This design was run with a modified .lib file in place of the original IHP SG13G2 PDK's. Gate delays, capacitances and power were changed (see the excerpt below), so these are not the results of the original IHP SG13G2. The PDK's .lef, .gds and wire RC files are unchanged.

## src/rtl/mem_bus_arbiter_pkg.sv

```systemverilog
// rtl/mem_bus_arbiter_pkg.sv - shared encodings, counter widths and reset constants for mem_bus_arbiter
package mem_bus_arbiter_pkg;

    typedef enum logic [1:0] {
        ARB_IDLE = 2'd0,
        ARB_BUSY = 2'd1,
        ARB_DONE = 2'd2
    } arb_state_t;

    localparam logic GNT_I = 1'b0;
    localparam logic GNT_D = 1'b1;

    localparam int STREAK_W = 4;
    localparam int TMO_W    = 16;

    localparam logic        RST_ENABLE = 1'b1;
    localparam logic [31:0] ZERO_WORD  = 32'h0000_0000;

endpackage

```

## src/rtl/mem_bus_arbiter_arb_pick.sv

```systemverilog
// rtl/mem_bus_arbiter_arb_pick.sv - combinational I/D winner select, D-priority with starvation limit
module arb_pick
    import mem_bus_arbiter_pkg::*;
#(
    parameter int MAX_DSTREAK = 4
) (
    input  logic                i_req,
    input  logic                d_req,
    input  logic [STREAK_W-1:0] streak,
    output logic                valid,
    output logic                gnt
);

    logic i_forced;

    assign i_forced = i_req && (streak == STREAK_W'(MAX_DSTREAK));
    assign valid    = i_req || d_req;
    assign gnt      = (d_req && !i_forced) ? GNT_D : GNT_I;

endmodule

```

## src/rtl/mem_bus_arbiter.sv

```systemverilog
// rtl/mem_bus_arbiter.sv - shares one memory bus between the fetch (I) and load/store (D) ports
// Optional bus timeout enabled by defining ARB_TIMEOUT_EN.
module mem_bus_arbiter
    import mem_bus_arbiter_pkg::*;
#(
    parameter int ADDR_W      = 32,
    parameter int DATA_W      = 32,
    parameter int MAX_DSTREAK = 4
`ifdef ARB_TIMEOUT_EN
    ,
    parameter int TIMEOUT_CYCLES = 16
`endif
) (
    input  logic              clk,
    input  logic              rst,
    input  logic              i_req,
    input  logic [ADDR_W-1:0] i_addr,
    output logic [DATA_W-1:0] i_rdata,
    output logic              i_ack,
    input  logic              d_req,
    input  logic              d_we,
    input  logic [3:0]        d_sel,
    input  logic [ADDR_W-1:0] d_addr,
    input  logic [DATA_W-1:0] d_wdata,
    output logic [DATA_W-1:0] d_rdata,
    output logic              d_ack,
    output logic              m_req,
    output logic              m_we,
    output logic [3:0]        m_sel,
    output logic [ADDR_W-1:0] m_addr,
    output logic [DATA_W-1:0] m_wdata,
    input  logic [DATA_W-1:0] m_rdata,
    input  logic              m_ack,
    output logic              stall_req,
    output logic              bus_err
);

    arb_state_t          state, state_nxt;
    logic                gnt, gnt_nxt;
    logic [STREAK_W-1:0] streak, streak_nxt;
    logic                pick_valid, pick_gnt;
    logic                m_req_nxt, m_we_nxt, i_ack_nxt, d_ack_nxt;
    logic [3:0]          m_sel_nxt;
    logic [ADDR_W-1:0]   m_addr_nxt;
    logic [DATA_W-1:0]   m_wdata_nxt, i_rdata_nxt, d_rdata_nxt;
    logic                fin;
    logic [DATA_W-1:0]   fin_data;
`ifdef ARB_TIMEOUT_EN
    logic [TMO_W-1:0]    tmo_cnt, tmo_nxt;
    logic                bus_err_nxt;
`endif

    arb_pick #(
        .MAX_DSTREAK (MAX_DSTREAK)
    ) u_arb_pick (
        .i_req  (i_req),
        .d_req  (d_req),
        .streak (streak),
        .valid  (pick_valid),
        .gnt    (pick_gnt)
    );

    assign stall_req = (i_req && !i_ack) || (d_req && !d_ack);

    always_comb begin
        state_nxt   = state;
        gnt_nxt     = gnt;
        streak_nxt  = streak;
        m_req_nxt   = m_req;
        m_we_nxt    = m_we;
        m_sel_nxt   = m_sel;
        m_addr_nxt  = m_addr;
        m_wdata_nxt = m_wdata;
        i_rdata_nxt = i_rdata;
        d_rdata_nxt = d_rdata;
        i_ack_nxt   = 1'b0;
        d_ack_nxt   = 1'b0;
        fin         = 1'b0;
        fin_data    = m_rdata;
`ifdef ARB_TIMEOUT_EN
        tmo_nxt     = tmo_cnt;
        bus_err_nxt = 1'b0;
`endif
        case (state)
            ARB_IDLE: begin
                // Streak only grows while a fetch is actually being held off.
                if (pick_valid && pick_gnt == GNT_D && i_req)
                    streak_nxt = (streak == '1) ? streak : streak + 1'b1;
                else
                    streak_nxt = '0;
                if (pick_valid) begin
                    state_nxt = ARB_BUSY;
                    gnt_nxt   = pick_gnt;
                    m_req_nxt = 1'b1;
`ifdef ARB_TIMEOUT_EN
                    tmo_nxt   = '0;
`endif
                    if (pick_gnt == GNT_D) begin
                        m_we_nxt    = d_we;
                        m_sel_nxt   = d_sel;
                        m_addr_nxt  = d_addr;
                        m_wdata_nxt = d_wdata;
                    end else begin
                        m_we_nxt    = 1'b0;
                        m_sel_nxt   = 4'hF;
                        m_addr_nxt  = i_addr;
                        m_wdata_nxt = '0;
                    end
                end
            end
            ARB_BUSY: begin
                if (m_ack) begin
                    fin = 1'b1;
                end
`ifdef ARB_TIMEOUT_EN
                else if (tmo_cnt == TMO_W'(TIMEOUT_CYCLES - 1)) begin
                    fin         = 1'b1;
                    fin_data    = '0;
                    bus_err_nxt = 1'b1;
                end else begin
                    tmo_nxt = tmo_cnt + 1'b1;
                end
`endif
                if (fin) begin
                    state_nxt = ARB_DONE;
                    m_req_nxt = 1'b0;
                    if (gnt == GNT_I) begin
                        i_ack_nxt   = 1'b1;
                        i_rdata_nxt = fin_data;
                    end else begin
                        d_ack_nxt = 1'b1;
                        if (!m_we)
                            d_rdata_nxt = fin_data;
                    end
                end
            end
            ARB_DONE: state_nxt = ARB_IDLE;
            default:  state_nxt = ARB_IDLE;
        endcase
    end

    always_ff @(posedge clk) begin
        if (rst == RST_ENABLE) begin
            state   <= ARB_IDLE;
            gnt     <= GNT_I;
            streak  <= '0;
            m_req   <= 1'b0;
            m_we    <= 1'b0;
            m_sel   <= 4'h0;
            m_addr  <= '0;
            m_wdata <= DATA_W'(ZERO_WORD);
            i_rdata <= DATA_W'(ZERO_WORD);
            d_rdata <= DATA_W'(ZERO_WORD);
            i_ack   <= 1'b0;
            d_ack   <= 1'b0;
        end else begin
            state   <= state_nxt;
            gnt     <= gnt_nxt;
            streak  <= streak_nxt;
            m_req   <= m_req_nxt;
            m_we    <= m_we_nxt;
            m_sel   <= m_sel_nxt;
            m_addr  <= m_addr_nxt;
            m_wdata <= m_wdata_nxt;
            i_rdata <= i_rdata_nxt;
            d_rdata <= d_rdata_nxt;
            i_ack   <= i_ack_nxt;
            d_ack   <= d_ack_nxt;
        end
    end

`ifdef ARB_TIMEOUT_EN
    always_ff @(posedge clk) begin
        if (rst == RST_ENABLE) begin
            tmo_cnt <= '0;
            bus_err <= 1'b0;
        end else begin
            tmo_cnt <= tmo_nxt;
            bus_err <= bus_err_nxt;
        end
    end
`else
    assign bus_err = 1'b0;
`endif

endmodule

```

## config.mk

```make
export PLATFORM = ihp-sg13g2
export DESIGN_NAME = mem_bus_arbiter
export DESIGN_NICKNAME = d
export VERILOG_FILES = /design/src/rtl/mem_bus_arbiter_pkg.sv /design/src/rtl/mem_bus_arbiter_arb_pick.sv /design/src/rtl/mem_bus_arbiter.sv
export SDC_FILE = /design/constraint.sdc
export NUM_CORES = 1
export LEC_CHECK = 0
export ABC_AREA = 1
export BUFFER_PORTS_ARGS = -buffer_cell sg13g2_buf_2
export CAP_MARGIN = 20
export CORE_ASPECT_RATIO = 1.1
export CORE_MARGIN = 20
export CORE_UTILIZATION = 30
export CTS_CLUSTER_SIZE = 8
export DETAILED_ROUTE_END_ITERATION = 8
export LIB_FILES = /design/modified/sg13g2_stdcell_typ_1p20V_25C.lib
export SETUP_SLACK_MARGIN = 0.5
export SLEW_MARGIN = 15
export SYNTH_ARGS = -nofsm -noshare
export SYNTH_HDL_FRONTEND = slang
export SYNTH_SLANG_ARGS = --single-unit
```

## constraint.sdc

```tcl
create_clock -name clk -period 3.2 [get_ports clk]
set_clock_uncertainty 0.2 [all_clocks]
set_input_delay 0.32 -clock clk [delete_from_list [all_inputs] [get_ports clk]]
set_output_delay 0.32 -clock clk [all_outputs]
set_load 0.02 [all_outputs]
```

## ihp-sg13g2_excerpts/config.mk

```make
# From ihp-sg13g2/config.mk (excerpt)
# A value set with ?= is a default, which the design's own settings replace.
export DONT_USE_CELLS += \
sg13g2_lgcp_1 \
sg13g2_sighold \
sg13g2_slgcp_1 \
sg13g2_dfrbp_2
export IO_PLACER_V ?= Metal2
export IO_PLACER_H ?= Metal3
export MIN_ROUTING_LAYER    ?= Metal2
export MAX_ROUTING_LAYER    ?= Metal5
```

## ihp-sg13g2_excerpts/tech.lef

```lef
# From ihp-sg13g2/lef/sg13g2_tech.lef (excerpt)
LAYER Metal2
  TYPE ROUTING ;
  DIRECTION VERTICAL ;
  PITCH 0.48 ;
  WIDTH 0.20 ;
END Metal2
LAYER Metal3
  TYPE ROUTING ;
  DIRECTION HORIZONTAL ;
  PITCH 0.42 ;
  WIDTH 0.20 ;
END Metal3
LAYER Metal4
  TYPE ROUTING ;
  DIRECTION VERTICAL ;
  PITCH 0.48 ;
  WIDTH 0.20 ;
END Metal4
LAYER Metal5
  TYPE ROUTING ;
  DIRECTION HORIZONTAL ;
  PITCH 0.42 ;
  WIDTH 0.20 ;
END Metal5
# From ihp-sg13g2/lef/sg13g2_stdcell.lef (excerpt)
SITE CoreSite
  CLASS CORE ;
  SIZE 0.48 BY 3.78 ;
END CoreSite
```

## ihp-sg13g2_excerpts/setRC.tcl

```tcl
# From ihp-sg13g2/setRC.tcl (excerpt)
# kohm/um and pF/um, for estimates until the routed wires are extracted.
set_layer_rc -layer Metal2 -resistance 2.53519E-03 -capacitance 1.69121E-04
set_layer_rc -layer Metal3 -resistance 1.54329E-03 -capacitance 1.82832E-04
set_layer_rc -layer Metal4 -resistance 6.31424E-04 -capacitance 1.66454E-04
set_layer_rc -layer Metal5 -resistance 6.84051E-04 -capacitance 8.57431E-05
set_wire_rc -signal -resistance 2.07259E-03 -capacitance 1.73072E-04
set_wire_rc -clock -resistance 2.48603E-03 -capacitance 1.44812E-04
```

## ihp-sg13g2_excerpts/modified/cells.lib

```liberty
/* modified .lib: these are not the original PDK's values */
/* An excerpt, not the whole library; the values are the modified ones that the flow read. It holds,
   for a selection of cell families, the type with the most total area after synthesis of the first
   run. It also covers part of the worst setup path after layout of the first run. Some of that
   path's arcs have their delay table, with only the index points near the path's slews and loads.
   Further tables are examples, with their first few index points only. Everything else is left out.
   */
/* /design/modified/sg13g2_stdcell_typ_1p20V_25C.lib (modified) */
library (sg13g2_stdcell_typ_1p20V_25C) {
  delay_model : table_lookup;
  capacitive_load_unit (1,pf);
  leakage_power_unit : "1pW";
  time_unit : "1ns";
  voltage_unit : "1V";
  nom_voltage : 1.2;
  power_lut_template (POWER_7x7ds1) {
    variable_1 : input_transition_time;
    variable_2 : total_output_net_capacitance;
  }
  lu_table_template (TIMING_DELAY_7x7ds1) {
    variable_1 : input_net_transition;
    variable_2 : total_output_net_capacitance;
  }
  power_lut_template (passive_POWER_7x1ds1) {
    variable_1 : input_transition_time;
  }
  cell (sg13g2_a21oi_1) {
    area : 9.072;
    cell_leakage_power : 48.0803;
    pin (Y) {
      direction : "output";
      function : "!((A1*A2)+B1)";
      timing () {
        related_pin : "A1";
        timing_sense : negative_unate;
        timing_type : combinational;
        cell_fall (TIMING_DELAY_7x7ds1) {
          index_1 ("0.0186, 0.0966, 0.174, 0.3294");
          index_2 ("0.001, 0.0234");
          values ( \
            "0.0319846, 0.108764", \
            "0.0555924, 0.142792", \
            "0.0703617, 0.172721", \
            "0.0908213, 0.220119" \
          );
        }
      }
      internal_power () {
        related_pin : "B1";
        rise_power (POWER_7x7ds1) {
          index_1 ("0.0186, 0.0966");
          index_2 ("0.001, 0.0234, 0.039");
          values ( \
            "0.00268983, 0.00322651, 0.003177", \
            "0.00261853, 0.00292801, 0.00298562" \
          );
        }
      }
    }
    pin (A1) {
      direction : "input";
      capacitance : 0.00310434;
    }
    pin (A2) {
      direction : "input";
      capacitance : 0.00314097;
    }
    pin (B1) {
      direction : "input";
      capacitance : 0.00296464;
    }
  }
  cell (sg13g2_buf_1) {
    area : 7.2576;
    cell_leakage_power : 67.2934;
    pin (X) {
      direction : "output";
      function : "A";
      timing () {
        related_pin : "A";
        timing_sense : positive_unate;
        timing_type : combinational;
        cell_rise (TIMING_DELAY_7x7ds1) {
          index_1 ("0.0186, 0.0966, 0.174");
          index_2 ("0.001, 0.0234, 0.039, 0.0648, 0.108");
          values ( \
            "0.0487069, 0.113009, 0.155713, 0.226203, 0.34395", \
            "0.0813148, 0.146243, 0.189017, 0.259396, 0.377324", \
            "0.101712, 0.167363, 0.210056, 0.280553, 0.398323" \
          );
        }
      }
    }
    pin (A) {
      direction : "input";
      capacitance : 0.0024671;
    }
  }
  cell (sg13g2_dfrbpq_1) {
    area : 48.9888;
    cell_leakage_power : 280.784;
    pin (Q) {
      direction : "output";
      function : "IQ";
      timing () {
        related_pin : "CLK";
        timing_sense : non_unate;
        timing_type : rising_edge;
        cell_rise (TIMING_DELAY_7x7ds1) {
          index_1 ("0.0186, 0.0966, 0.174");
          index_2 ("0.001, 0.0234");
          values ( \
            "0.175069, 0.248143", \
            "0.217149, 0.290866", \
            "0.245898, 0.31948" \
          );
        }
      }
    }
    pin (CLK) {
      direction : "input";
      capacitance : 0.0025758;
      internal_power () {
        rise_power (passive_POWER_7x1ds1) {
          index_1 ("0.0186, 0.0966");
          values ( \
            "0.0160179, 0.0154577" \
          );
        }
      }
    }
    pin (D) {
      direction : "input";
      capacitance : 0.00132025;
    }
    pin (RESET_B) {
      direction : "input";
      capacitance : 0.00473059;
    }
    ff (IQ,IQN) {
      clear : "RESET_B'";
      clocked_on : "CLK";
      next_state : "D";
    }
  }
  cell (sg13g2_dlygate4sd3_1) {
    area : 16.3296;
    pin (X) {
      direction : "output";
      function : "A";
      timing () {
        related_pin : "A";
        timing_sense : positive_unate;
        timing_type : combinational;
        cell_rise (TIMING_DELAY_7x7ds1) {
          index_1 ("0.0186, 0.0966, 0.174");
          index_2 ("0.001, 0.0234, 0.039");
          values ( \
            "0.33815, 0.414496, 0.458442", \
            "0.377956, 0.454339, 0.498206", \
            "0.407361, 0.483662, 0.52772" \
          );
        }
      }
    }
    pin (A) {
      direction : "input";
      capacitance : 0.00163691;
    }
  }
  cell (sg13g2_inv_1) {
    area : 5.4432;
    cell_leakage_power : 34.0217;
    pin (Y) {
      direction : "output";
      function : "!(A)";
      timing () {
        related_pin : "A";
        timing_sense : negative_unate;
        timing_type : combinational;
        cell_rise (TIMING_DELAY_7x7ds1) {
          index_1 ("0.0186, 0.0966, 0.174");
          index_2 ("0.001, 0.0234, 0.039");
          values ( \
            "0.0199478, 0.08235, 0.124293", \
            "0.0386384, 0.123558, 0.167172", \
            "0.0479755, 0.156199, 0.2049" \
          );
        }
      }
    }
    pin (A) {
      direction : "input";
      capacitance : 0.0028101;
    }
  }
  cell (sg13g2_nand2_1) {
    area : 7.2576;
    cell_leakage_power : 48.7474;
    pin (Y) {
      direction : "output";
      function : "!(A*B)";
      timing () {
        related_pin : "A";
        timing_sense : negative_unate;
        timing_type : combinational;
        cell_fall (TIMING_DELAY_7x7ds1) {
          index_1 ("0.0966, 0.174");
          index_2 ("0.001, 0.0234");
          values ( \
            "0.0465795, 0.145727", \
            "0.05788, 0.177054" \
          );
        }
      }
    }
    pin (A) {
      direction : "input";
      capacitance : 0.00256848;
    }
    pin (B) {
      direction : "input";
      capacitance : 0.00265053;
    }
  }
  cell (sg13g2_nand3_1) {
    area : 9.072;
    pin (Y) {
      direction : "output";
      function : "!(A*B*C)";
      timing () {
        related_pin : "A";
        timing_sense : negative_unate;
        timing_type : combinational;
        cell_fall (TIMING_DELAY_7x7ds1) {
          index_1 ("0.0186, 0.0966");
          index_2 ("0.001, 0.0234, 0.039");
          values ( \
            "0.038658, 0.158614, 0.240509", \
            "0.0610901, 0.191031, 0.273393" \
          );
        }
      }
    }
    pin (A) {
      direction : "input";
      capacitance : 0.002563;
    }
    pin (B) {
      direction : "input";
      capacitance : 0.00267845;
    }
    pin (C) {
      direction : "input";
      capacitance : 0.00265146;
    }
  }
  cell (sg13g2_nor2_1) {
    area : 7.2576;
    cell_leakage_power : 46.4372;
    pin (Y) {
      direction : "output";
      function : "!(A+B)";
      timing () {
        related_pin : "A";
        timing_sense : negative_unate;
        timing_type : combinational;
        cell_rise (TIMING_DELAY_7x7ds1) {
          index_1 ("0.0186, 0.0966, 0.174");
          index_2 ("0.001, 0.0234, 0.039");
          values ( \
            "0.0440453, 0.181563, 0.275831", \
            "0.0688911, 0.214242, 0.308827", \
            "0.0823914, 0.242756, 0.338547" \
          );
        }
      }
    }
    pin (A) {
      direction : "input";
      capacitance : 0.00340556;
    }
    pin (B) {
      direction : "input";
      capacitance : 0.00326935;
    }
  }
  cell (sg13g2_o21ai_1) {
    area : 9.072;
    cell_leakage_power : 82.316;
    pin (Y) {
      direction : "output";
      function : "!((A1+A2)*B1)";
      timing () {
        related_pin : "A1";
        timing_sense : negative_unate;
        timing_type : combinational;
        cell_rise (TIMING_DELAY_7x7ds1) {
          index_1 ("0.0186, 0.0966");
          index_2 ("0.001, 0.0234");
          values ( \
            "0.0568153, 0.190083", \
            "0.0810461, 0.217627" \
          );
        }
      }
      internal_power () {
        related_pin : "B1";
        rise_power (POWER_7x7ds1) {
          index_1 ("0.0186, 0.0966, 0.174");
          index_2 ("0.001, 0.0234");
          values ( \
            "0.00243386, 0.00317192", \
            "0.00221345, 0.00283272", \
            "0.00242654, 0.00262483" \
          );
        }
      }
    }
    pin (A1) {
      direction : "input";
      capacitance : 0.00286582;
    }
    pin (A2) {
      direction : "input";
      capacitance : 0.00283951;
    }
    pin (B1) {
      direction : "input";
      capacitance : 0.00272819;
    }
  }
  cell (sg13g2_tiehi) {
    area : 7.2576;
    cell_leakage_power : 32.517;
    pin (L_HI) {
      direction : "output";
      function : "1";
    }
  }
  cell (sg13g2_xor2_1) {
    area : 14.5152;
    cell_leakage_power : 85.0158;
    pin (X) {
      direction : "output";
      function : "(A^B)";
      timing () {
        related_pin : "A";
        timing_sense : non_unate;
        timing_type : combinational;
        cell_rise (TIMING_DELAY_7x7ds1) {
          index_1 ("0.0186, 0.0966");
          index_2 ("0.001, 0.0234, 0.039");
          values ( \
            "0.0458064, 0.14872, 0.219206", \
            "0.0681249, 0.174538, 0.245253" \
          );
        }
      }
    }
    pin (A) {
      direction : "input";
      capacitance : 0.00448131;
    }
    pin (B) {
      direction : "input";
      capacitance : 0.00400578;
    }
  }
}
```

(results with the modified .lib)
# Word-level counts from Yosys, hierarchy flattened
# Index checks and enable logic that the tools add are counted.
# Widths: inputs -> output; s select.
[classes]
reduce_logical = 20
add_sub_neg = 1
mux = 17
eq_ne = 6
bitwise = 4
[op_table]
columns = ["op", "n"]
rows = [
  ["$mux 32", 2],
  ["$mux 4", 3],
  ["$mux 1", 8],
  ["$logic_and 1x1->1", 6],
  ["$ne 2x2->1 const B", 3],
  ["$reduce_and 2->1", 3],
  ["$reduce_and 3->1", 2],
  ["$add 4x1->4 const B", 1],
  ["$eq 4x3->1 const B", 1],
  ["$eq 4x4->1 const B", 1],
  ["$mux 2", 2],
  ["$not 1->1", 4],
  ["$pmux 2 s2", 1],
  ["$reduce_and 4->1", 1],
  ["$logic_not 1->1", 3],
  ["$reduce_or 3->1", 1],
  ["$eq 2x1->1 const B", 1],
  ["$logic_not 2->1", 1],
  ["$logic_or 1x1->1", 2],
  ["$pmux 1 s2", 1],
  ["$reduce_bool 2->1", 1],
]
[word_totals]
elab_cells = 60
regBits = 143

# Longest topological paths before layout
# Gate-level depths: netlist of the first run.
[logic_depth]
word_depth = 9
depth_mapped = 11
depth_no_buf = 9

# Cells and area by module
# Synthesis of the first run repeated with hierarchy kept, for this count alone.
[hier_totals]
cells_unflattened = 652
hier_area_um2 = 12056.7
[modules_own_cells]
columns = ["module", "instances", "cells_each", "area_each_um2"]
rows = [
  ["mem_bus_arbiter", 1, 643, 11987.7],
  ["arb_pick", 1, 9, 68.9],
]

# Worst setup path after synthesis of the first run
# Ideal clock, no wire load.
[synth_path]
path_kind = "input to register"
startpoint = "in i_req"
endpoint = "reg m_wdata[11]"
t_required_ns = 2.861
t_arrival_ns = 0.871
n_path_buf = 2
slack_ns = 1.990
cell_stages = 11
cell_sequence = "nand2_1 inv_1 nand3_1 nand2_2 buf_8 inv_4 nand2_2 inv_4 buf_8 nand2_2 a21oi_2"
[synth_via]
elab_chain_cells = 5
[synth_rtl]
columns = ["item", "line", "source"]
rows = [
  ["from (decl)", "mem_bus_arbiter.sv:16", "input logic i_req,"],
  ["$logic_and 1x1->1", "mem_bus_arbiter_arb_pick.sv:16", "assign i_forced = i_req && (streak == STREAK_W'(MAX_DSTREAK));"],
  ["$logic_not 1->1", "mem_bus_arbiter_arb_pick.sv:18", "assign gnt = (d_req && !i_forced) ? GNT_D : GNT_I;"],
  ["$logic_and 1x1->1", "mem_bus_arbiter_arb_pick.sv:18", ""],
  ["$mux 1", "mem_bus_arbiter_arb_pick.sv:18", ""],
  ["$mux 32", "mem_bus_arbiter.sv:98", "if (pick_gnt == GNT_D) begin"],
  ["to (signal assigned)", "mem_bus_arbiter.sv:151", "m_wdata <= DATA_W'(ZERO_WORD);"],
  ["to (signal assigned)", "mem_bus_arbiter.sv:164", "m_wdata <= m_wdata_nxt;"],
  ["to (decl)", "mem_bus_arbiter.sv:31", "output logic [DATA_W-1:0] m_wdata,"],
]
# Several ways; a longest one is shown, not always the timed one.
# A chain may end at the register's enable or synchronous reset.

# Worst setup path in the final report of the first run
[layout_path]
startpoint = "reg streak[2]"
endpoint = "reg m_addr[23]"
[layout_via]
elab_chain_cells = 6
[layout_rtl]
columns = ["item", "line", "source"]
rows = [
  ["from (decl)", "mem_bus_arbiter.sv:40", "logic [STREAK_W-1:0] streak, streak_nxt;"],
  ["from (signal assigned)", "mem_bus_arbiter.sv:159", "streak <= streak_nxt;"],
  ["$eq 4x3->1", "mem_bus_arbiter_arb_pick.sv:16", ""],
  ["$logic_and 1x1->1", "mem_bus_arbiter_arb_pick.sv:16", ""],
  ["$logic_not 1->1", "mem_bus_arbiter_arb_pick.sv:18", ""],
  ["$logic_and 1x1->1", "mem_bus_arbiter_arb_pick.sv:18", ""],
  ["$mux 1", "mem_bus_arbiter_arb_pick.sv:18", ""],
  ["$mux 32", "mem_bus_arbiter.sv:98", ""],
  ["to (signal assigned)", "mem_bus_arbiter.sv:163", "m_addr <= m_addr_nxt;"],
  ["to (decl)", "mem_bus_arbiter.sv:30", "output logic [ADDR_W-1:0] m_addr,"],
]
# Every way passes these cells.

# The excerpt's cells in the synthesized netlist of the first run
[synth_cells_by_type]
columns = ["lib_cell", "n", "area_um2"]
rows = [
  ["dfrbpq_1", 143, 7005.4],
  ["a21oi_1", 143, 1297.3],
  ["o21ai_1", 103, 934.4],
  ["nand2_1", 79, 573.4],
  ["inv_1", 50, 272.2],
  ["buf_1", 30, 217.7],
  ["nand3_1", 6, 54.4],
  ["nor2_1", 5, 36.3],
  ["xor2_1", 1, 14.5],
  ["tiehi", 1, 7.3],
  ["other types (14)", 95, 1177.5],
  ["total", 656, 11590.4],
]

# Worst setup path after layout of the first run, arc by arc
# With extracted wires. A load is pins plus wire; the timer also models wire resistance, so a delay can differ from the table's value at that load.
[layout_launch]
path_kind = "register to register"
launch_clk_at_ns = 0.3669
[layout_arcs]
columns = ["lib_cell", "arc", "edge_in_out", "wire_delay_in_ns", "input_slew_ns", "fanout", "load_pF", "arc_delay_ns", "out_arrival_ns"]
rows = [
  ["dfrbpq_1", "CLK->Q", "rise->rise", 0.0000, 0.0238, 5, 0.0227, 0.2484, 0.6154],
  ["nand2_1", "A->Y", "rise->fall", 0.0004, 0.1106, 1, 0.0037, 0.0610, 0.6768],
  ["inv_1", "A->Y", "fall->rise", 0.0000, 0.0431, 1, 0.0034, 0.0333, 0.7101],
  ["nand3_1", "A->Y", "rise->fall", 0.0000, 0.0257, 3, 0.0124, 0.1019, 0.8121],
  ["nand2_2", "A->Y", "fall->rise", 0.0000, 0.1089, 2, 0.0148, 0.0604, 0.8726],
  ["buf_1", "A->X", "rise->rise", 0.0002, 0.0476, 8, 0.0395, 0.1690, 1.0417],
  ["buf_1", "A->X", "rise->rise", 0.0009, 0.1629, 7, 0.0328, 0.1896, 1.2322],
  ["buf_1", "A->X", "rise->rise", 0.0007, 0.1369, 7, 0.0276, 0.1687, 1.4016],
  ["buf_1", "A->X", "rise->rise", 0.0002, 0.1166, 6, 0.0286, 0.1658, 1.5676],
  ["buf_1", "A->X", "rise->rise", 0.0002, 0.1204, 8, 0.0401, 0.1980, 1.7658],
  ["a21oi_1", "A1->Y", "rise->fall", 0.0008, 0.1655, 1, 0.0045, 0.0844, 1.8509],
  ["a21oi_1", "A1->Y", "fall->rise", 0.0000, 0.0567, 1, 0.0046, 0.0656, 1.9166],
  ["dlygate4sd3_1", "A->X", "rise->rise", 0.0000, 0.0535, 1, 0.0039, 0.3659, 2.2825],
]
[layout_capture]
t_arrival_ns = 2.2825
t_required_ns = 3.2387
slack_ns = 0.9562

(results with the modified .lib)
==> metrics, run 1 <==
status finished with violations; failing checks max-fanout violations; Routed Metal3 length 13.5 mm; Multi-input gate area 3750 µm²; kind of critical path reg2reg; Final Util 50.5%; port bufs roughly 270; Max-Slew Margin vs Limit 84.8%; CTS tree built; initial antenna violation count 0; Hold Path Sink streak[2]$_SDFFE_PP0P_; switch share 14.4%; GPL Wtd Cong 0.565; Fmax about 450 MHz; Seq pwr share between 50 and 60%; Simple-Gate Fraction of Synth Area 9.46%; power density cells about 360 nW/µm²; TNS Setup 0 ns; Ys Warns 1; Crit path arrival time 2.28 ns; Critical path origin streak[2]$_SDFFE_PP0P_; Initial Utilization 30.9%; layout filler cell count 2125; Yosys top cell area share between 60% and 70%; worst reg2reg path endpoint m_addr[23]$_SDFFE_PP0P_; Comb power frac a little under a tenth; area grow syn2layout 63.4%; Synth Register Bits roughly 140; final max-slew violation count 0; # hold bufs at CTS ~140; total gr overflow 0; Vias/cell 5.04; R2R setup slack 0.96 ns; CP max FO 8; largest net degree at the start of global routing 17; Psw approximately 0.001 W; die height between 200 and 250 µm; internal power 0.00589 W; DRC viols 0; Clock Latency Late Sink 0.37 ns; Final Cycle Share a little over two thirds; die width 227 µm; Final min period 2.24 ns; Worst setup SP type flop; Yosys top cell by area dfrbpq_1; Setup Buffers After CTS 0; RR Startpoint streak[2]$_SDFFE_PP0P_; DRT iter0 DRCs 297; clock buffer depth 3; Post-Syn Area 11600 µm²; Core ar. ~38000 µm²; clk root buf buf_8; total clock sinks 143; total length of routed wires between 30 and 40 mm; drt wl/cell 24.8 µm; PostCTS Resize Cnt 0; required time of the critical path between 3 and 4 ns; wire length on Metal4 1.02 mm; first-pass GRT wire length 47.5 mm; final instance area about 19000 µm²; Compound-Gate Fraction of Synth Area 22.7%; leak pwr around 740 nW; setup violators final 0; Synth area leaders dfrbpq_1 (60%), a21oi_1 (11%), o21ai_1 (8.1%); dpl hpwl 23.9 mm; layout cell share with drive strength beyond 1 about 30%; post-synthesis mux area share 0%; post-synthesis cell count roughly 660; CTS clk-pin slew, worst paths about 0.030 ns; wl on Metal2 17.6 mm; vias in the first global route a little under 7000; sequential cell area 7010 µm²; count of different cell masters after synthesis 24; max-fanout violation count 1; Crit. End Element flop; hold path startpoint i_req; PnR Total Power 0.00689 W; antenna-violating nets left 0; sequential-to-total area share from yosys stat 60.4%; fin nets 1419; post-synthesis xor/xnor area fraction 0.125%; largest family of logic cells by synthesized area compound AO/OA/AOI/OAI gates; H-tree depth 5; Pre-antenna DRT Iters 4; full die area around 56000 µm²; syn_area_per_cell 17.7 µm²; CTS buffer count 49; area post-placement 15100 µm²; clock power share 36.1%; FF-to-FF path depth 12; Hold Vio Cnt, Final 0; worst vdd ir 0.00372 V; I/O pin count 276; All-Layer GR Usage 7.41%; RSZ-0062 raised after global routing no; Slew @ Worst Pin between 0.3 and 0.4 ns; worst min-delay path category in2reg; tap cell count 0; max cap viols 0; Row Count 53; Hold Crit Depth 5; ant diodes 0; vias between 6000 and 7000
## power by group through the flow
stage	Combinational, W	Clock (W)	Sequential [W]
2_1_floorplan	0.000206	0	0.00384
3_3_place_gp	0.000477	0	0.00378
3_5_place_dp	0.000479	0	0.00379
4_1_cts	0.000633	0.00253	0.00376
5_1_grt	0.000692	0.00261	0.00377
6_report	0.000641	0.00249	0.00376
## stage by stage
stage,instances,worst slack (ns),hold slack [ns]
2_1_floorplan,798,1.99,0.0963
3_3_place_gp,1094,1.28,0.0997
3_5_place_dp,1094,1.26,0.101
4_1_cts,1294,1.04,0.0266
6_report,1294,0.956,0.0617
5_1_grt,1294,0.800,0.0556
## worst max-delay path by stage
stage / slack (ns) / endpoint
after detailed placement: 1.26 / m_addr[30]$_SDFFE_PP0P_
final: 0.96 / m_addr[23]$_SDFFE_PP0P_
after global placement: 1.28 / m_addr[28]$_SDFFE_PP0P_
after CTS: 1.04 / m_addr[25]$_SDFFE_PP0P_
after global routing: 0.80 / m_addr[23]$_SDFFE_PP0P_
after floorplan: 1.99 / m_wdata[11]$_SDFFE_PP0P_
## kinds of logic after synthesis
kind of cell / Yosys count
AND/OR/NAND/NOR: 130
buffers and inverters: 106
XOR/XNOR: 1
other: 2
AO/OA/AOI/OAI: 274
flip-flops: 143
## layer usage
layer | up-vias | share of wire (%) | track usage (%)
Metal4 | 0 | 3.2 | 0.411
Metal5 | - | 0 | 0
Metal2 | 2943 | 55 | 19.0
Metal3 | 139 | 42 | 11.1
Metal1 | 3435 | - | -
## sequential cells by signal, summed over array words and instances, names as in the netlist
name	cells
i_rdata	32
d_ack	1
m_addr	32
gnt	1
m_sel	4
state	2
m_wdata	32
d_rdata	32
i_ack	1
m_req	1
m_we	1
streak	4
## cell usage after synthesis, drive strengths merged
cell / instances
a21o: 1
nand3: 6
o21ai: 103
inv: 55
buf: 51
a21oi: 170
tielo: 1
nor3: 2
nand4: 2
nand2: 111
nor2: 7
tiehi: 1
dfrbpq: 143
nand3b: 1
xor2: 1
nand2b: 1
## final cells by class
type	count	share of cell area, %
clock buffers	49	7.94
clock inverters	15	0.431
inverters	55	1.69
multi-input cells	405	19.8
flip-flops and latches	143	37.0
tie cells	144	5.52
repair buffers	483	27.7
## placed cells by master, fill, tap and decap left out, drive strengths merged, types with 6 or more instances in the layout
cell,count
a21oi,170
buf,396
dfrbpq,143
dlygate4sd3,136
inv,70
nand2,111
nand3,6
nor2,7
o21ai,103
tiehi,143
## critical path, stage by stage (launching register included)
cell	delay, ns
dfrbpq_1	0.25
nand2_1	0.06
inv_1	0.03
nand3_1	0.10
nand2_2	0.06
buf_1	0.17
buf_1	0.19
buf_1	0.17
buf_1	0.17
buf_1	0.20
a21oi_1	0.08
a21oi_1	0.07
dlygate4sd3_1	0.37
Note: power is estimated with default switching activity, not from simulation.
==> run 2, diff against run 1 <==
--- a/config.mk
+++ b/config.mk
@@ -5,7 +5,7 @@
 export SDC_FILE = /design/constraint.sdc
 export NUM_CORES = 1
 export LEC_CHECK = 0
-export ABC_AREA = 1
+export ABC_AREA = 0
 export BUFFER_PORTS_ARGS = -buffer_cell sg13g2_buf_2
 export CAP_MARGIN = 20
 export CORE_ASPECT_RATIO = 1.1
==> constraint.sdc (replaced) <==
create_clock -name clk -period 2.1 [get_ports clk]
set_clock_uncertainty 0.2 [all_clocks]
set_input_delay 0.21 -clock clk [delete_from_list [all_inputs] [get_ports clk]]
set_output_delay 0.21 -clock clk [all_outputs]
set_load 0.02 [all_outputs]
(results with the modified .lib)
==> run 2 against run 1 <==
Effect of this change:
- the flow still finishes with violations (max-fanout violations)
- maximum frequency is 48% higher
- synthesized area is 9.6% higher
- first-iteration DRC count grew 22%
- largest power group unchanged
- largest cell class unchanged
- critical endpoint is now m_wdata[30]$_SDFFE_PP0P_
- register-to-register slack got worse by 0.38 ns
- clock power increased by 54%
==> metrics, run 2 <==
total gr overflow 0; CP bufs+invs 2; Max-Slew Margin vs Limit 88.2%; total clock sinks 143; DRC viols 0; clock buffer depth 3; initial antenna violation count 0; crit-path cells nand2b_2 -> or4_2 -> buf_1 -> buf_1 -> a22oi_1 -> nor2_1; worst vdd ir 0.00736 V; Initial Utilization 30.7%; Multi-input gate area roughly 4700 µm²; Comb power frac 9.8%; max cap viols 0; Row Count 56; worst reg2reg path endpoint m_wdata[30]$_SDFFE_PP0P_; power density cells around 520 nW/µm²; commonest non-fill, non-tap cell in the layout buf_2; CP max FO 8; CTS tree built; Psw 0.00159 W; FF-to-FF path depth 6; CTS buffer count a little under 50; count of different cell masters after synthesis 29; status finished with violations; Crit. End Element flop; fin nets 1557; layout cell share with drive strength beyond 1 about 24%; top-count cell post-synth dfrbpq_1; post-synthesis cell count 771; failing checks max-fanout violations; port bufs 274; Slew @ Worst Pin slightly below 0.3 ns; DRT iter0 DRCs 361; commonest cells after routing, fill and taps aside buf_2 (287), dfrbpq_1 (143), tiehi (143); clock power share a little over a third; All-Layer GR Usage 8.42%; TNS Setup 0 ns; Synth area leaders dfrbpq_1 (55%), nand2_1 (7.6%), a21oi_1 (7.0%); area grow syn2layout 59.4%; layout filler cell count 2394; Crit path arrival time 1.56 ns; hold_ws 0.101 ns; tap cell count 0; internal power 0.00897 W; drt wl/cell between 20 and 30 µm; Post-synth top cells dfrbpq_1 (143), nand2_1 (133), a21oi_1 (98); Max stage delay on crit path roughly 0.31 ns; final max-slew violation count 0; CP max stage cell or4_2; Hold Crit Depth 2; I/O pin count approximately 280; RR Startpoint streak[1]$_SDFFE_PP0P_; vias in the first global route 7976; Seq pwr share 53.8%; Fmax 658 MHz; Ys Warns 1; Crit path max-delay family simple AND/OR/NAND/NOR gates; Synth Register Bits 143; Hold Vio Cnt, Final 0; Hold Path Sink d_rdata[14]$_SDFFE_PP0P_; R2R setup slack 0.58 ns; PnR Total Power 0.0106 W; first-pass GRT wire length 58.0 mm; H-tree depth 5; GPL Wtd Cong 0.578; CTS clk-pin slew, worst paths 0.02 ns; vias approximately 7600; ant diodes 0; antenna-violating nets left 0; Clock Latency Late Sink 0.37 ns; main flop type after synthesis dfrbpq_1; max-fanout violation count 1; RSZ-0062 raised after global routing yes; die width 236 µm; Yosys top cell area share 55.1%; required time of the critical path 2.14 ns; hold path startpoint d_rdata[14]$_SDFFE_PP0P_; Vias/cell 5.31; worst min-delay path category reg2reg; Final min period 1.52 ns; Pre-antenna DRT Iters 5; switch share 15.0%; die height between 200 and 300 µm; full die area roughly 60000 µm²; sequential-to-total area share from yosys stat 55.1%; setup violators final 0; Yosys top cell by area dfrbpq_1; dpl hpwl 28.9 mm; Final Util 48.9%; Post-Syn Area 12700 µm²; cell repeated most along the worst path buf_1; sequential cell area between 7000 and 8000 µm²; syn_area_per_cell 16.5 µm²; largest net degree at the start of global routing 17; Core ar. 41500 µm²; Final Cycle Share 72.4%; kind of critical path reg2reg; Worst setup SP type flop; leak pwr 831 nW; clk root buf buf_8; total length of routed wires 39.2 mm
-- run 2: cell types whose count changed in the layout (fill, tap and decap cells not counted), sizes merged, moves of 30 or more --
cell	delta
nor2	+30
a221oi	+38
nor2b	+36
a22oi	+34
a21oi	-67
and3	+34
buf	+48
o21ai	-68
nand3	+30
-- run 2: area by class of cell --
| cell class | instances | share of cell area [%] |
|---|---|---|
| Tie cell | 144 | 5.16 |
| Timing Repair Buffer | 532 | 27.9 |
| Clock buffer | 49 | 7.42 |
| Clock inverter | 15 | 0.403 |
| Sequential cell | 143 | 34.6 |
| Inverter | 44 | 1.19 |
| Multi-Input combinational cell | 505 | 23.4 |
-- run 2: power groups by stage --
stage          sequential [W]  clock, W  combinational, W
2_1_floorplan         0.00579         0          0.000370
3_3_place_gp          0.00572         0          0.000809
3_5_place_dp          0.00572         0          0.000815
4_1_cts               0.00568   0.00392           0.00101
5_1_grt               0.00569   0.00405           0.00111
6_report              0.00568   0.00384           0.00103
-- run 2: worst max-delay path by stage --
stage,startpoint,endpoint,slack (ns),cells past startpoint
after floorplan,streak[1]$_SDFFE_PP0P_,m_addr[27]$_SDFFE_PP0P_,0.87,5
after global placement,d_req,m_wdata[3]$_SDFFE_PP0P_,0.50,6
after detailed placement,d_req,m_wdata[2]$_SDFFE_PP0P_,0.44,6
after CTS,state[1]$_SDFFE_PP0P_,m_addr[27]$_SDFFE_PP0P_,0.51,7
after global routing,streak[1]$_SDFFE_PP0P_,m_wdata[10]$_SDFFE_PP0P_,0.49,6
final,streak[1]$_SDFFE_PP0P_,m_wdata[30]$_SDFFE_PP0P_,0.58,6
-- run 2: repair_timing --
item / 4_1_cts / 5_1_grt
cloned: 0 / 0
resized for setup: 0 / 5
pin swaps: 1 / 1
hold buffers: 137 / 0
setup buffers: 6 / 2
hold endpoints to repair: 142 / 0
setup endpoints to repair: 9 / 55
-- run 2: worst reg2reg max path: stages (launching register included) --
cell and delay [ns]:
dfrbpq_1 0.23, nand2b_2 0.13, or4_2 0.31, buf_1 0.18, buf_1 0.16, a22oi_1 0.12
nor2_1 0.06
-- run 2: metal layers --
metal | vias up | routed length [µm] | GRT usage, %
Metal4 | 0 | 1280 | 0.395
Metal5 | - | 0 | 0
Metal2 | 3509 | 20300 | 20.6
Metal3 | 163 | 17700 | 13.4
Metal1 | 3937 | - | -
-- run 2: cell families (layout without fill, tap and decap cells) --
logic type                count (synthesis)  after routing  synth area share [%]
and+or+nand+nor                         294            294                  19.8
AOI/OAI and AO/OA                       210            210                  17.3
DFF                                     143            143                  55.1
buffers and inverters                   121            640                  7.53
other                                     2            144                 0.114
xor gates and xnor gates                  1              1                 0.114
-- run 2: per-stage QoR --
stage                     instance area, µm²  cells  setup WS [ns]
after floorplan                        13700    913          0.867
after global placement                 16400   1223          0.496
after detailed placement               16400   1223          0.436
after CTS                              20200   1430          0.507
after global routing                   20300   1432          0.493
final                                  20300   1432          0.579
==> run 3, diff against run 2 <==
==> constraint.sdc (replaced) <==
create_clock -name clk -period 1.26 [get_ports clk]
set_clock_uncertainty 0.2 [all_clocks]
set_input_delay 0.126 -clock clk [delete_from_list [all_inputs] [get_ports clk]]
set_output_delay 0.126 -clock clk [all_outputs]
set_load 0.02 [all_outputs]
(results with the modified .lib)
==> run 3 against run 2 <==
Effect of this change:
- the run ends with negative hold slack, max-fanout violations, negative setup slack unresolved
- first-iteration DRC count up 75%
- clock-buffer cell count unchanged
- flip-flop and latch count unchanged
- via count up 14%
==> metrics, run 3 (synthesized netlist as in run 2, its figures left out) <==
status finished with violations; failing checks negative hold slack, max-fanout violations, negative setup slack; layout cell share with drive strength beyond 1 46.7%; Pre-antenna DRT Iters 5; vias 8711; # hold bufs at CTS approximately 120; PnR Total Power around 0.019 W; post-route insts no fill around 1600; Hold Vio Cnt, Final 34; required time of the critical path between 1 and 1.5 ns; wire length on Metal4 around 3.0 mm; Worst setup SP type flop; CP max FO 8; area post-placement 17100 µm²; max-fanout violation count 1; clk root buf buf_8; final instance area 25300 µm²; Routed Metal3 length 17.0 mm; total placed cells including tap cells 1242; fin nets 1699; RSZ-0062 raised after global routing yes; FF-to-FF path depth 5; TNS Setup -0.0182 ns; Final Util 60.9%; first-pass GRT wire length 63.5 mm; die height 256 µm; commonest non-fill, non-tap cell in the layout buf_1; largest net degree at the start of global routing 17; Crit. End Element flop; Row Count 56; worst min-delay path category in2reg; final setup margin -0.00676 ns; vias in the first global route 8397; full die area around 60000 µm²; Final min period 1.27 ns; hold_ws -0.153 ns; commonest cells after routing, fill and taps aside buf_1 (199), buf_8 (178), buf_2 (177); Crit path arrival time 1.30 ns; leak pwr 759 nW; GPL Wtd Cong 0.541; wl on Metal2 27.2 mm; CTS clk-pin slew, worst paths 0.03 ns; area grow syn2layout 98.8%; Slew @ Worst Pin approximately 0.26 ns; setup violators final 3; total length of routed wires 47.1 mm; Clock Latency Late Sink 0.37 ns; final max-slew violation count 0; DRC viols 0; Max stage delay on crit path 0.27 ns; crit-path cells nand2b_2 -> or4_2 -> buf_1 -> nand3_1 -> a221oi_1; dpl hpwl 28.9 mm; kind of critical path reg2reg; H-tree depth 5; Vias/cell ~5.5; initial antenna violation count 0; sequential cell area ~7200 µm²; drt wl/cell 30.0 µm; Max-Slew Margin vs Limit 89.8%; Final Cycle Share 101%; I/O pin count roughly 280; clock buffer depth 3; worst vdd ir roughly 0.015 V; Fmax approximately 800 MHz; All-Layer GR Usage 9.31%; antenna-violating nets left 0; Initial Utilization a little under a third; port bufs 274; layout filler cell count about 1900; tap cell count 0; max cap viols 0; DRT iter0 DRCs 630; total clock sinks 143; CTS buffer count a little under 50; die width ~240 µm; Multi-input gate area 5580 µm²; CP max stage cell or4_2; total gr overflow 0; power density cells around 740 nW/µm²; Core ar. a little over 40000 µm²; Hold Crit Depth 4; ant diodes 0; CTS tree built
[run 3: cell count changes in the layout (fill, tap and decap cells not counted), sizes merged]
| cell | before | now |
|---|---|---|
| dlygate4sd3 | 137 | 118 |
| buf | 444 | 605 |
[run 3: metal layers]
metal / share of wire, % / global-route usage, %
Metal2: 58 / 25.9
Metal3: 36 / 12.2
Metal4: 6.3 / 0.668
Metal5: 0 / 0
[run 3: critical path: cells and delay by family (launching register included)]
kind	cells	cell delay (ns)
AOI/OAI and AO/OA	1	0.06
buffers and inverters	1	0.20
DFF	1	0.20
and+or+nand+nor	3	0.47
[run 3: metrics by stage]
stage	hold WS, ns	setup slack (ns)
finish	-0.153	-0.00676
CTS	-0.172	0.0215
global placement	0.0925	0.00106
global route	-0.169	-0.0817
detailed placement	0.0965	-0.0293
floorplan	0.0194	0.0414
[run 3: power breakdown]
part / internal, W / switching [W]
logic: 0.00159 / 0.000997
clock network: 0.00465 / 0.00179
registers: 0.00947 / 0.000140
total: 0.0157 / 0.00293
[run 3: path summary, 6_finish.rpt]
kind / startpoint / end / slack (ns)
max: streak[1]$_SDFFE_PP0P_ / m_addr[30]$_SDFFE_PP0P_ / -0.007
min: d_wdata[19] / m_wdata[19]$_SDFFE_PP0P_ / -0.15
max reg2reg: streak[1]$_SDFFE_PP0P_ / m_addr[30]$_SDFFE_PP0P_ / -0.007
min reg2reg: m_addr[25]$_SDFFE_PP0P_ / m_addr[25]$_SDFFE_PP0P_ / 0.12
[run 3: final cells by class]
| cell class | instances | share of cell area, % |
|---|---|---|
| Timing Repair Buffer | 674 | 37.9 |
| Sequential cell | 143 | 28.6 |
| Multi-Input combinational cell | 505 | 22.1 |
| Clock buffer | 49 | 5.95 |
| Tie cell | 144 | 4.14 |
| Inverter | 44 | 0.955 |
| Clock inverter | 15 | 0.323 |
[run 3: what timing repair did]
action                                  CTS  global route
endpoints found under the hold margin   141            34
setup buffers                           100            50
pin swaps                               114            59
gates resized for setup                 362           115
endpoints found under the setup margin  280           280
cloned                                    0             0
